File: config.mk
export PLATFORM = ihp-sg13g2
export DESIGN_NAME = ifetch_unit
export DESIGN_NICKNAME = d
export VERILOG_FILES = /design/src/rtl/ifetch_unit.sv
export SDC_FILE = /design/constraint.sdc
export NUM_CORES = 1
export LEC_CHECK = 0
export BUFFER_PORTS_ARGS = -buffer_cell sg13g2_buf_4
export CAP_MARGIN = 10
export CELL_PAD_IN_SITES_DETAIL_PLACEMENT = 1
export CELL_PAD_IN_SITES_GLOBAL_PLACEMENT = 2
export CORE_UTILIZATION = 40
export DETAILED_ROUTE_END_ITERATION = 16
export PLACE_DENSITY = 0.77
export SLEW_MARGIN = 10
export SYNTH_ARGS = -nofsm -noshare
export SYNTH_HDL_FRONTEND = slang
export SYNTH_SLANG_ARGS = --single-unit
File: constraint.sdc
create_clock -name clk -period 2 [get_ports clk]
set_clock_uncertainty 0.15 [all_clocks]
set_input_delay 0 -clock clk [delete_from_list [all_inputs] [get_ports clk]]
set_output_delay 0 -clock clk [all_outputs]
set_load 0.02 [all_outputs]
File: src/rtl/ifetch_unit.sv
// Instruction-fetch front end: issues in-order fetches for the PC over a
// req/gnt/rvalid port and queues returned instructions with their PCs for decode.
module ifetch_unit #(
   parameter int          DEPTH = 4,
   parameter logic [31:0] NOP   = 32'h0000_0013
) (
   input  logic        clk,
   input  logic        rst,
   input  logic [31:0] pc_in,
   output logic        stall_out,
   input  logic        flush,
   output logic        imem_req,
   output logic [31:0] imem_addr,
   input  logic        imem_gnt,
   input  logic        imem_rvalid,
   input  logic [31:0] imem_rdata,
   output logic        inst_valid,
   output logic [31:0] inst_out,
   output logic [31:0] inst_pc,
   input  logic        id_ready
);
   localparam int PW = (DEPTH > 1) ? $clog2(DEPTH) : 1;
   localparam int CW = $clog2(DEPTH + 1);
   localparam logic [CW:0] DEPTH_W = (CW+1)'(DEPTH);

   logic [31:0]      pc_q   [DEPTH];
   logic [31:0]      pc_d   [DEPTH];
   logic [31:0]      inst_q [DEPTH];
   logic [31:0]      inst_d [DEPTH];
   logic [DEPTH-1:0] filled_q, filled_d;
   logic [PW-1:0]    alloc_ptr_q, alloc_ptr_d;
   logic [PW-1:0]    fill_ptr_q, fill_ptr_d;
   logic [PW-1:0]    head_ptr_q, head_ptr_d;
   // alloc_cnt: allocated and not popped; pend_cnt: allocated and not yet filled
   logic [CW-1:0]    alloc_cnt_q, alloc_cnt_d;
   logic [CW-1:0]    pend_cnt_q, pend_cnt_d;
   logic [CW-1:0]    drop_cnt_q, drop_cnt_d;
   logic [CW:0]      occupancy, drop_sum, drop_sum_m1;
   logic             accept, drop_rsp, fill_rsp, pop;

   assign occupancy   = {1'b0, alloc_cnt_q} + {1'b0, drop_cnt_q};
   assign imem_req    = rst & ~flush & (occupancy < DEPTH_W);
   assign imem_addr   = pc_in;
   assign accept      = imem_req & imem_gnt;
   // A flush must let the PC load its redirect target, except while in reset.
   assign stall_out   = ~rst | (~flush & ~accept);
   assign drop_rsp    = imem_rvalid & (drop_cnt_q != '0);
   assign fill_rsp    = imem_rvalid & (drop_cnt_q == '0) & (pend_cnt_q != '0);
   assign inst_valid  = filled_q[head_ptr_q];
   assign inst_out    = inst_valid ? inst_q[head_ptr_q] : NOP;
   assign inst_pc     = inst_valid ? pc_q[head_ptr_q] : 32'h0;
   assign pop         = inst_valid & id_ready & ~flush;
   assign drop_sum    = {1'b0, drop_cnt_q} + {1'b0, pend_cnt_q};
   assign drop_sum_m1 = drop_sum - (CW+1)'(1);

   always_comb begin
      pc_d        = pc_q;
      inst_d      = inst_q;
      filled_d    = filled_q;
      alloc_ptr_d = alloc_ptr_q;
      fill_ptr_d  = fill_ptr_q;
      head_ptr_d  = head_ptr_q;
      alloc_cnt_d = alloc_cnt_q;
      pend_cnt_d  = pend_cnt_q;
      drop_cnt_d  = drop_cnt_q;
      if (flush) begin
         // Every unfilled request becomes a response to discard; a response
         // arriving this cycle already pays off one of them.
         filled_d    = '0;
         alloc_ptr_d = '0;
         fill_ptr_d  = '0;
         head_ptr_d  = '0;
         alloc_cnt_d = '0;
         pend_cnt_d  = '0;
         if (!imem_rvalid)
            drop_cnt_d = drop_sum[CW-1:0];
         else if (drop_sum != '0)
            drop_cnt_d = drop_sum_m1[CW-1:0];
         else
            drop_cnt_d = '0;
      end else begin
         if (drop_rsp)
            drop_cnt_d = drop_cnt_q - CW'(1);
         if (fill_rsp) begin
            inst_d[fill_ptr_q]   = imem_rdata;
            filled_d[fill_ptr_q] = 1'b1;
            fill_ptr_d           = fill_ptr_q + PW'(1);
         end
         if (pop) begin
            filled_d[head_ptr_q] = 1'b0;
            head_ptr_d           = head_ptr_q + PW'(1);
         end
         if (accept) begin
            pc_d[alloc_ptr_q]     = pc_in;
            filled_d[alloc_ptr_q] = 1'b0;
            alloc_ptr_d           = alloc_ptr_q + PW'(1);
         end
         case ({accept, pop})
            2'b10:   alloc_cnt_d = alloc_cnt_q + CW'(1);
            2'b01:   alloc_cnt_d = alloc_cnt_q - CW'(1);
            default: alloc_cnt_d = alloc_cnt_q;
         endcase
         case ({accept, fill_rsp})
            2'b10:   pend_cnt_d = pend_cnt_q + CW'(1);
            2'b01:   pend_cnt_d = pend_cnt_q - CW'(1);
            default: pend_cnt_d = pend_cnt_q;
         endcase
      end
   end

   always_ff @(posedge clk or negedge rst) begin
      if (!rst) begin
         for (int i = 0; i < DEPTH; i++) begin
            pc_q[i]   <= '0;
            inst_q[i] <= '0;
         end
         filled_q    <= '0;
         alloc_ptr_q <= '0;
         fill_ptr_q  <= '0;
         head_ptr_q  <= '0;
         alloc_cnt_q <= '0;
         pend_cnt_q  <= '0;
         drop_cnt_q  <= '0;
      end else begin
         pc_q        <= pc_d;
         inst_q      <= inst_d;
         filled_q    <= filled_d;
         alloc_ptr_q <= alloc_ptr_d;
         fill_ptr_q  <= fill_ptr_d;
         head_ptr_q  <= head_ptr_d;
         alloc_cnt_q <= alloc_cnt_d;
         pend_cnt_q  <= pend_cnt_d;
         drop_cnt_q  <= drop_cnt_d;
      end
   end

endmodule

==> results of run 1 <==
[power by group]
group | switching (W) | internal, W
clock network | 0.00166 | 0.00330
logic | 0.000604 | 0.00110
registers | 0.000277 | 0.00850
[layer usage]
metal	share of wire, %	vias to the layer above	global-route usage [%]
Metal1	-	4200	-
Metal2	55	3814	18.4
Metal3	45	19	12.4
Metal4	0.18	0	0
Metal5	0	-	0
[cell families (layout without fill, tap and decap cells)]
logic type	Yosys count	count (layout)	share of synthesized area [%]
compound gates	34	34	1.39
xor+xnor	7	7	0.426
buf+inv	111	434	5.26
flops	275	275	56.5
mux	326	326	30.3
simple gates	155	155	6.11
[worst reg2reg max path, delay by kind of cell (launching register included)]
| family | cells | stage delay [ps] |
|---|---|---|
| multiplexers | 1 | 220 |
| AND/OR/NAND/NOR | 3 | 460 |
| flip-flops | 1 | 240 |
| AO/OA/AOI/OAI | 1 | 160 |
| buffers and inverters | 2 | 450 |
[how the worst max path moves through the flow]
| stage | start | to |
|---|---|---|
| 2_1_floorplan | drop_cnt_q[2] | inst_q[65] |
| 3_3_place_gp | drop_cnt_q[1] | pc_q[35] |
| 3_5_place_dp | drop_cnt_q[1] | pc_q[36] |
| 4_1_cts | head_ptr_q[1] | inst_out[11] |
| 5_1_grt | head_ptr_q[0] | inst_out[8] |
| 6_report | head_ptr_q[0] | inst_out[15] |
[layout by cell type, fill, tap and decap left out, types with 8 or more instances in the layout]
| cell | count |
|---|---|
| mux4_1 | 65 |
| buf_16 | 41 |
| dlygate4sd3_1 | 70 |
| buf_1 | 125 |
| buf_2 | 10 |
| buf_4 | 169 |
| inv_1 | 9 |
| buf_8 | 10 |
| o21ai_1 | 16 |
| a21oi_1 | 11 |
| and2_1 | 67 |
| nor3_1 | 8 |
| nand3_1 | 10 |
| nor2_1 | 13 |
| dfrbpq_1 | 275 |
| nand2_1 | 10 |
| nand2b_1 | 10 |
| mux2_1 | 261 |
[timing repair]
| action | in CTS | in global routing |
|---|---|---|
| gates resized for setup | 0 | 1 |
| endpoints found under the hold margin | 279 | 0 |
| endpoints found under the setup margin | 0 | 8 |
| setup buffers | 0 | 0 |
| hold buffers | 70 | 0 |
[layout make-up]
class	count	area, um^2
clock buffers	50	2070
fillers	3409	29600
inverters	9	49.0
multi-input cells	522	9100
flip-flops and latches	275	13500
repair buffers	375	4620
[registers in the layout (all words and copies together), names as in the netlist]
signal and count:
fill_ptr_q 2, pend_cnt_q 3, pc_q 128, drop_cnt_q 3, alloc_cnt_q 3, inst_q 128, filled_q 4, head_ptr_q 2
alloc_ptr_q 2
[through the flow]
stage	util, %	area, um^2	total power (W)	cells
4_1_cts	49.8	29300	0.0155	1231
6_report	49.8	29300	0.0154	1231
3_5_place_dp	44.3	26100	0.0105	1111
2_1_floorplan	-	23800	0.00989	908
5_1_grt	49.8	29300	0.0159	1231
3_3_place_gp	44.3	26100	0.0104	1111
==> flow_metrics.env, run 1 <==
export IMPL_status="finished clean"
export IMPL_synth_most_common_cell="dfrbpq_1"
export IMPL_antenna_cells=0
export IMPL_core_area_mm2=0.0589
export IMPL_numCtsBuffers=44
export IMPL_gp_congestion=0.478
export IMPL_pre_cts_slack_ps=214
export IMPL_cpPeakStageDelay_ps=330
export IMPL_min_path_type="input port to flip-flop"
export IMPL_ys_flop_type="dfrbpq_1"
export IMPL_clock_sinks=275
export IMPL_rows=64
export IMPL_worst_r2r_setup_slack_ps=220
export IMPL_min_to="inst_q[113]"
export IMPL_cpMaxStageDelayCell="buf_1"
export IMPL_synth_area_leaders="dfrbpq_1 57%, mux2_1 20%, mux4_1 10%, and2_1 2.6%, buf_1 1.8%"
export IMPL_drt_initial_drc_count=326
export IMPL_cts_tree="built"
export IMPL_cp_required_ps=1850
export IMPL_fin_crit_ps=1830
export IMPL_clock_latency_ps=300
export IMPL_syn_avg_cell_area_um2=26.2
export IMPL_power_leakage_nw=2010
export IMPL_fin_ws_ps=174
export IMPL_nNetsFinal=1297
export IMPL_fanout_violations=0
export IMPL_dieWidth_um=279
export IMPL_synthesis_nets=978
export IMPL_reg2reg_from="drop_cnt_q[1]"
export IMPL_rsz0062_at_grt="no"
export IMPL_initial_core_util_pct=40.5
export IMPL_hold_start="imem_rdata[17]"
export IMPL_r2r_cells=7
export IMPL_drive_above_1_share_pct=19.3
export IMPL_path_depth=5
export IMPL_dr_wl_metal3_mm=20.3
export IMPL_firstDrtPassIters=4
export IMPL_vdd_drop_max_uv=7490
export IMPL_ys_warn_count=1
export IMPL_synth_top_cell_by_area="dfrbpq_1"
export IMPL_wl_per_cell_um=36.6
export IMPL_final_period_utilization_pct=91.3
export IMPL_start_kind="flip-flop"
export IMPL_synth_seq_cells=275
export IMPL_postSynthCellCount=908
export IMPL_clock_fmax_mhz=548
export IMPL_grt_pass1_wl_mm=69.2
export IMPL_wl_mm=45.1
export IMPL_track_usage_pct=7.57
export IMPL_critPathTopFamily="buffers and inverters"
export IMPL_nWellTaps=0
export IMPL_grt_pass1_vias=9282
export IMPL_metal2Wirelength_mm=24.6
export IMPL_antenna_found_initial=0
export IMPL_remaining_drc_errors=0
export IMPL_port_buffer_count=168
export IMPL_worst_path_max_fanout=8
export IMPL_slew_headroom_pct=83.3
export IMPL_wl_metal4_um=82
export IMPL_clkTransAtPathRegs_ps=30
export IMPL_cts_htree_levels=3
export IMPL_worst_pin_slew_ps=420
export IMPL_overflow=0
export IMPL_yosysSeqAreaShare_pct=56.5
export IMPL_die_area_mm2=0.0779
export IMPL_critPathKind="flip-flop to output pin"
export IMPL_worst_setup_path_end_kind="output pin"
export IMPL_drv_cap=0
export IMPL_hold_depth=3
export IMPL_power_density_mw_per_mm2=527
export IMPL_root_buffer="buf_8"
export IMPL_reg2reg_to="pc_q[36]"
export IMPL_clock_path_buffers=3
export IMPL_synth_distinct_cells=35
export IMPL_synth_common_cells="275 x dfrbpq_1, 261 x mux2_1, 67 x and2_1"
export IMPL_arrival_ps=1680
export IMPL_yosysTopAreaCellShare_pct=56.5
export IMPL_vias_per_cell=6.53
export IMPL_whs_ps=134
export IMPL_worst_path_buf_inv=3
export IMPL_hold_viol=0
export IMPL_syn_to_final_growth_pct=23.0
export IMPL_drv_slew=0
export IMPL_grt_start_max_net_pins=9
export IMPL_ios=169
export IMPL_syn_cell_area_mm2=0.0238
export IMPL_cp_cell_sequence="buf_2, buf_1, mux4_1, and2_1, buf_4"
export IMPL_setup_tns_ps=0
export IMPL_ant_nets=0
export IMPL_chipHeight_um=279
export IMPL_dp_hpwl_mm=33.7
export IMPL_setup_viol=0
export IMPL_vias=8033
No activity file was read; power rests on OpenSTA's default activity.
==> run 2: changes to the inputs <==
Settings changed: PLACE_DENSITY 0.77 to not set, PLACE_DENSITY_LB_ADDON set to 0.1.
==> flow_metrics.env, run 2 (synthesized netlist as in run 1, its figures left out) <==
export IMPL_r2r_cells=7
export IMPL_reg2reg_to="pc_q[37]"
export IMPL_gp_congestion=0.483
export IMPL_initial_core_util_pct=40.5
export IMPL_path_depth=5
export IMPL_worst_pin_slew_ps=451
export IMPL_grt_pass1_vias=9369
export IMPL_fillers=3386
export IMPL_metal4_usage_pct=0
export IMPL_setup_tns_ps=0
export IMPL_remaining_drc_errors=0
export IMPL_nNetsFinal=1294
export IMPL_antenna_found_initial=0
export IMPL_start_kind="flip-flop"
export IMPL_drv_cap=0
export IMPL_dieWidth_um=279
export IMPL_worst_path_max_fanout=7
export IMPL_clkTransAtPathRegs_ps=30
export IMPL_worst_r2r_setup_slack_ps=240
export IMPL_track_usage_pct=7.61
export IMPL_clock_path_buffers=3
export IMPL_ant_nets=0
export IMPL_worst_setup_path_end_kind="output pin"
export IMPL_pre_cts_slack_ps=210
export IMPL_drv_slew=0
export IMPL_drive_above_1_share_pct=21.1
export IMPL_nWellTaps=0
export IMPL_top_regs="inst_q (128), pc_q (128), filled_q (4)"
export IMPL_layout_common_cells="275 x dfrbpq_1, 261 x mux2_1, 173 x buf_4"
export IMPL_setup_viol=0
export IMPL_core_area_mm2=0.0589
export IMPL_ios=169
export IMPL_grtUsagemetal3_pct=13.0
export IMPL_die_area_mm2=0.0779
export IMPL_clock_fmax_mhz=544
export IMPL_root_buffer="buf_8"
export IMPL_vias_per_cell=6.53
export IMPL_final_period_utilization_pct=91.9
export IMPL_hold_viol=0
export IMPL_cpMaxStageDelayCell="mux4_1"
export IMPL_startpoint="head_ptr_q[0]"
export IMPL_antenna_cells=0
export IMPL_clock_sinks=275
export IMPL_critPathKind="flip-flop to output pin"
export IMPL_regArea_mm2=0.0135
export IMPL_cts_htree_levels=3
export IMPL_numCtsBuffers=44
export IMPL_port_buffer_count=168
export IMPL_arrival_ps=1690
export IMPL_cp_cell_sequence="buf_4, buf_1, mux4_1, and2_1, buf_4"
export IMPL_critPathTopFamily="buffers and inverters"
export IMPL_crit_end="inst_pc[1]"
export IMPL_layout_commonest_cell="dfrbpq_1"
export IMPL_multi_input_area_mm2=0.00910
export IMPL_syn_to_final_growth_pct=23.1
export IMPL_min_path_type="input port to asynchronous set/reset pin"
export IMPL_power_density_mw_per_mm2=526
export IMPL_status="finished clean"
export IMPL_drt_initial_drc_count=227
export IMPL_cts_tree="built"
export IMPL_grt_busiest_layer="Metal2"
export IMPL_cpPeakStageDelay_ps=350
export IMPL_clock_latency_ps=310
export IMPL_rsz0062_at_grt="no"
export IMPL_vias=8017
export IMPL_fin_ws_ps=162
export IMPL_fin_crit_ps=1840
export IMPL_power_leakage_nw=2010
export IMPL_overflow=0
export IMPL_worst_path_buf_inv=3
export IMPL_reg2reg_from="drop_cnt_q[1]"
export IMPL_wl_mm=45.0
export IMPL_firstDrtPassIters=4
export IMPL_rows=64
export IMPL_cp_required_ps=1850
export IMPL_wl_per_cell_um=36.7
export IMPL_slew_headroom_pct=82.0
export IMPL_dp_hpwl_mm=33.1
export IMPL_grt_start_max_net_pins=9
export IMPL_cpMostUsedCell="buf_4"
export IMPL_vdd_drop_max_uv=5450
export IMPL_metal2_usage_pct=17.9
export IMPL_chipHeight_um=279
export IMPL_grt_pass1_wl_mm=69.4
export IMPL_fanout_violations=0
## run 2: timing repair
| item | in CTS | in global routing |
|---|---|---|
| setup buffers | 0 | 1 |
| resized for setup | 1 | 6 |
| hold buffers | 69 | 0 |
| setup endpoints to repair | 5 | 33 |
| hold endpoints to repair | 285 | 0 |
| gates cloned | 0 | 0 |
## run 2: how the worst min path moves through the flow
stage	from	end	slack, ps	cells after the start
5_1_grt	imem_rdata[15]	inst_q[47]	90	3
2_1_floorplan	rst	stall_out	-70	1
6_report	rst	inst_q[43]	120	2
3_5_place_dp	pc_in[19]	imem_addr[19]	4	2
4_1_cts	imem_rdata[13]	inst_q[45]	90	3
3_3_place_gp	pc_in[28]	imem_addr[28]	4	2
## run 2: area by class of cell
class | instances | area share [%]
inverter | 9 | 0.167
multi-input combinational | 522 | 31.0
clock buffer | 50 | 7.06
sequential | 275 | 45.9
timing repair buffer | 372 | 15.8
## run 2: routing by layer
layer   up-vias  routed length, um  part of all wire (%)
Metal4        0                130                  0.29
Metal1     4191                  -                     -
Metal5        -                  0                     0
Metal3       18              21400                    47
Metal2     3808              23500                    52
## run 2: power breakdown
group | switching (W) | internal [W] | total (W)
registers | 0.000269 | 0.00850 | 0.00877
logic | 0.000606 | 0.00111 | 0.00171
clock network | 0.00166 | 0.00330 | 0.00496
## run 2: stage by stage
| stage | hold WS (ps) | util [%] | instances | total power, W | cell area (um^2) |
|---|---|---|---|---|---|
| 2_1_floorplan | -67.6 | - | 908 | 0.00989 | 23800 |
| 3_3_place_gp | 4.05 | 44.4 | 1108 | 0.0105 | 26100 |
| 3_5_place_dp | 4.12 | 44.4 | 1108 | 0.0105 | 26100 |
| 4_1_cts | 87.4 | 49.8 | 1227 | 0.0155 | 29300 |
| 5_1_grt | 92.9 | 49.8 | 1228 | 0.0159 | 29300 |
| 6_report | 125 | 49.8 | 1228 | 0.0154 | 29300 |
==> run 3: changes to the inputs <==
Settings changed: CORE_MARGIN set to 25, CORE_UTILIZATION 40 to 25.
==> flow_metrics.env, run 3 (synthesized netlist as in run 1, its figures left out) <==
export IMPL_cts_htree_levels=3
export IMPL_die_area_mm2=0.129
export IMPL_drive_above_1_share_pct=21.5
export IMPL_combPwrFrac_pct=11.1
export IMPL_nWellTaps=0
export IMPL_gp_congestion=0.531
export IMPL_worst_r2r_setup_slack_ps=270
export IMPL_layout_common_cells="274 x dfrbpq_1, 261 x mux2_1, 171 x buf_4"
export IMPL_overflow=0
export IMPL_antenna_cells=0
export IMPL_fillers=6173
export IMPL_r2r_cells=7
export IMPL_final_period_utilization_pct=88.6
export IMPL_fin_ws_ps=228
export IMPL_dr_wl_metal3_mm=27.4
export IMPL_cpPeakStageDelay_ps=350
export IMPL_fanout_violations=0
export IMPL_worst_pin_slew_ps=414
export IMPL_clock_latency_ps=270
export IMPL_cts_tree="built"
export IMPL_hold_start="imem_rdata[24]"
export IMPL_pre_cts_slack_ps=76.2
export IMPL_layout_commonest_cell="dfrbpq_1"
export IMPL_remaining_drc_errors=0
export IMPL_worst_setup_path_end_kind="output pin"
export IMPL_wl_mm=52.7
export IMPL_initial_core_util_pct=25.3
export IMPL_rsz0062_at_grt="no"
export IMPL_wl_metal4_um=41
export IMPL_ios=169
export IMPL_reg2reg_from="drop_cnt_q[2]"
export IMPL_metal2Wirelength_mm=25.3
export IMPL_power_leakage_nw=4220
export IMPL_min_to="inst_q[56]"
export IMPL_track_usage_pct=5.38
export IMPL_postLayoutCellArea_mm2=0.0296
export IMPL_status="finished clean"
export IMPL_syn_to_final_growth_pct=24.4
export IMPL_rows=81
export IMPL_critPathKind="input port to output pin"
export IMPL_setup_viol=0
export IMPL_multi_input_area_mm2=0.00910
export IMPL_fin_util_pct=31.4
export IMPL_vias_per_cell=6.56
export IMPL_p_seq_share_pct=55.0
export IMPL_cpMaxStageDelayCell="dlygate4sd3_1"
export IMPL_worst_path_max_fanout=8
export IMPL_arrival_ps=1620
export IMPL_grt_start_max_net_pins=9
export IMPL_wl_per_cell_um=42.6
export IMPL_core_area_mm2=0.0944
export IMPL_regArea_mm2=0.0135
export IMPL_antenna_found_initial=0
export IMPL_startpoint="rst"
export IMPL_setup_tns_ps=0
export IMPL_top_regs="inst_q (128), pc_q (128), filled_q (4)"
export IMPL_root_buffer="buf_16"
export IMPL_dieWidth_um=359
export IMPL_clock_path_buffers=3
export IMPL_power_frac_clock_pct=34.0
export IMPL_min_path_type="input port to flip-flop"
export IMPL_internal_power_w=0.0132
export IMPL_power_density_mw_per_mm2=538
export IMPL_firstDrtPassIters=4
export IMPL_slew_headroom_pct=83.5
export IMPL_clkTransAtPathRegs_ps=30
export IMPL_chipHeight_um=359
export IMPL_grt_pass1_vias=9670
export IMPL_cp_cell_sequence="dlygate4sd3_1, buf_4, buf_2, buf_1, buf_1, buf_2, o21ai_1, buf_4"
export IMPL_nNetsFinal=1304
export IMPL_cp_required_ps=1850
export IMPL_fin_crit_ps=1770
export IMPL_grt_pass1_wl_mm=77.6
export IMPL_hold_depth=3
export IMPL_port_buffer_count=168
export IMPL_numCtsBuffers=44
export IMPL_hold_viol=0
export IMPL_clock_fmax_mhz=564
export IMPL_dp_hpwl_mm=39.7
export IMPL_ant_nets=0
export IMPL_power_switching_w=0.00270
export IMPL_drt_initial_drc_count=244
export IMPL_post_dp_cell_area_mm2=0.0262
export IMPL_vias=8119
export IMPL_clock_sinks=275
export IMPL_vdd_drop_max_uv=7270
export IMPL_reg2reg_to="inst_q[30]"
export IMPL_switching_share_pct=17.0
export IMPL_drv_slew=0
export IMPL_drv_cap=0
export IMPL_start_kind="input port"
run 3: cell types whose count changed in the layout (fill, tap and decap cells not counted), sizes merged:
cell	delta
buf	+9
dlygate4sd3	+1
run 3: final cells by class:
cell class,count,share of cell area [%]
flip-flops and latches,275,45.5
multi-input cells,522,30.7
repair buffers,382,16.0
clock buffers,50,7.65
inverters,9,0.165
run 3: power by group through the flow:
stage	Sequential, W	Clock (W)	Combinational (W)
floorplan	0.00872	0	0.00116
global placement	0.00884	0	0.00172
detailed placement	0.00884	0	0.00171
CTS	0.00877	0.00550	0.00181
global route	0.00883	0.00572	0.00193
finish	0.00877	0.00542	0.00177
run 3: metrics by stage:
step | hold WS (ps) | std cells | total power, W
after floorplan | -67.6 | 908 | 0.00989
after global placement | 7.34 | 1117 | 0.0106
after detailed placement | 6.47 | 1117 | 0.0105
after CTS | 105 | 1237 | 0.0161
after global routing | 112 | 1238 | 0.0165
final | 163 | 1238 | 0.0159
run 3: routing by layer:
layer	global-route usage, %	part of all wire [%]
Metal2	11.5	48
Metal3	10.1	52
Metal4	0	0.078
Metal5	0	0
run 3: worst max path at each step:
stage                  to  slack [ps]  depth (start not counted)
2_1_floorplan  inst_q[65]         510                         10
3_3_place_gp   inst_q[84]          70                          6
3_5_place_dp   inst_q[73]          80                          6
4_1_cts         stall_out          30                          8
5_1_grt          pc_q[27]          60                          8
6_report        stall_out         230                          8
run 3: what timing repair did:
action / 4_1_cts / 5_1_grt
setup buffers: 0 / 1
gates resized for setup: 1 / 4
hold buffers: 70 / 0
endpoints found under the setup margin: 1 / 37
endpoints found under the hold margin: 279 / 0
run 3: worst max-delay path, delay by kind of cell:
family / cells / cell delay, ps
AOI/OAI and AO/OA: 1 / 130
buffers and inverters: 7 / 1480
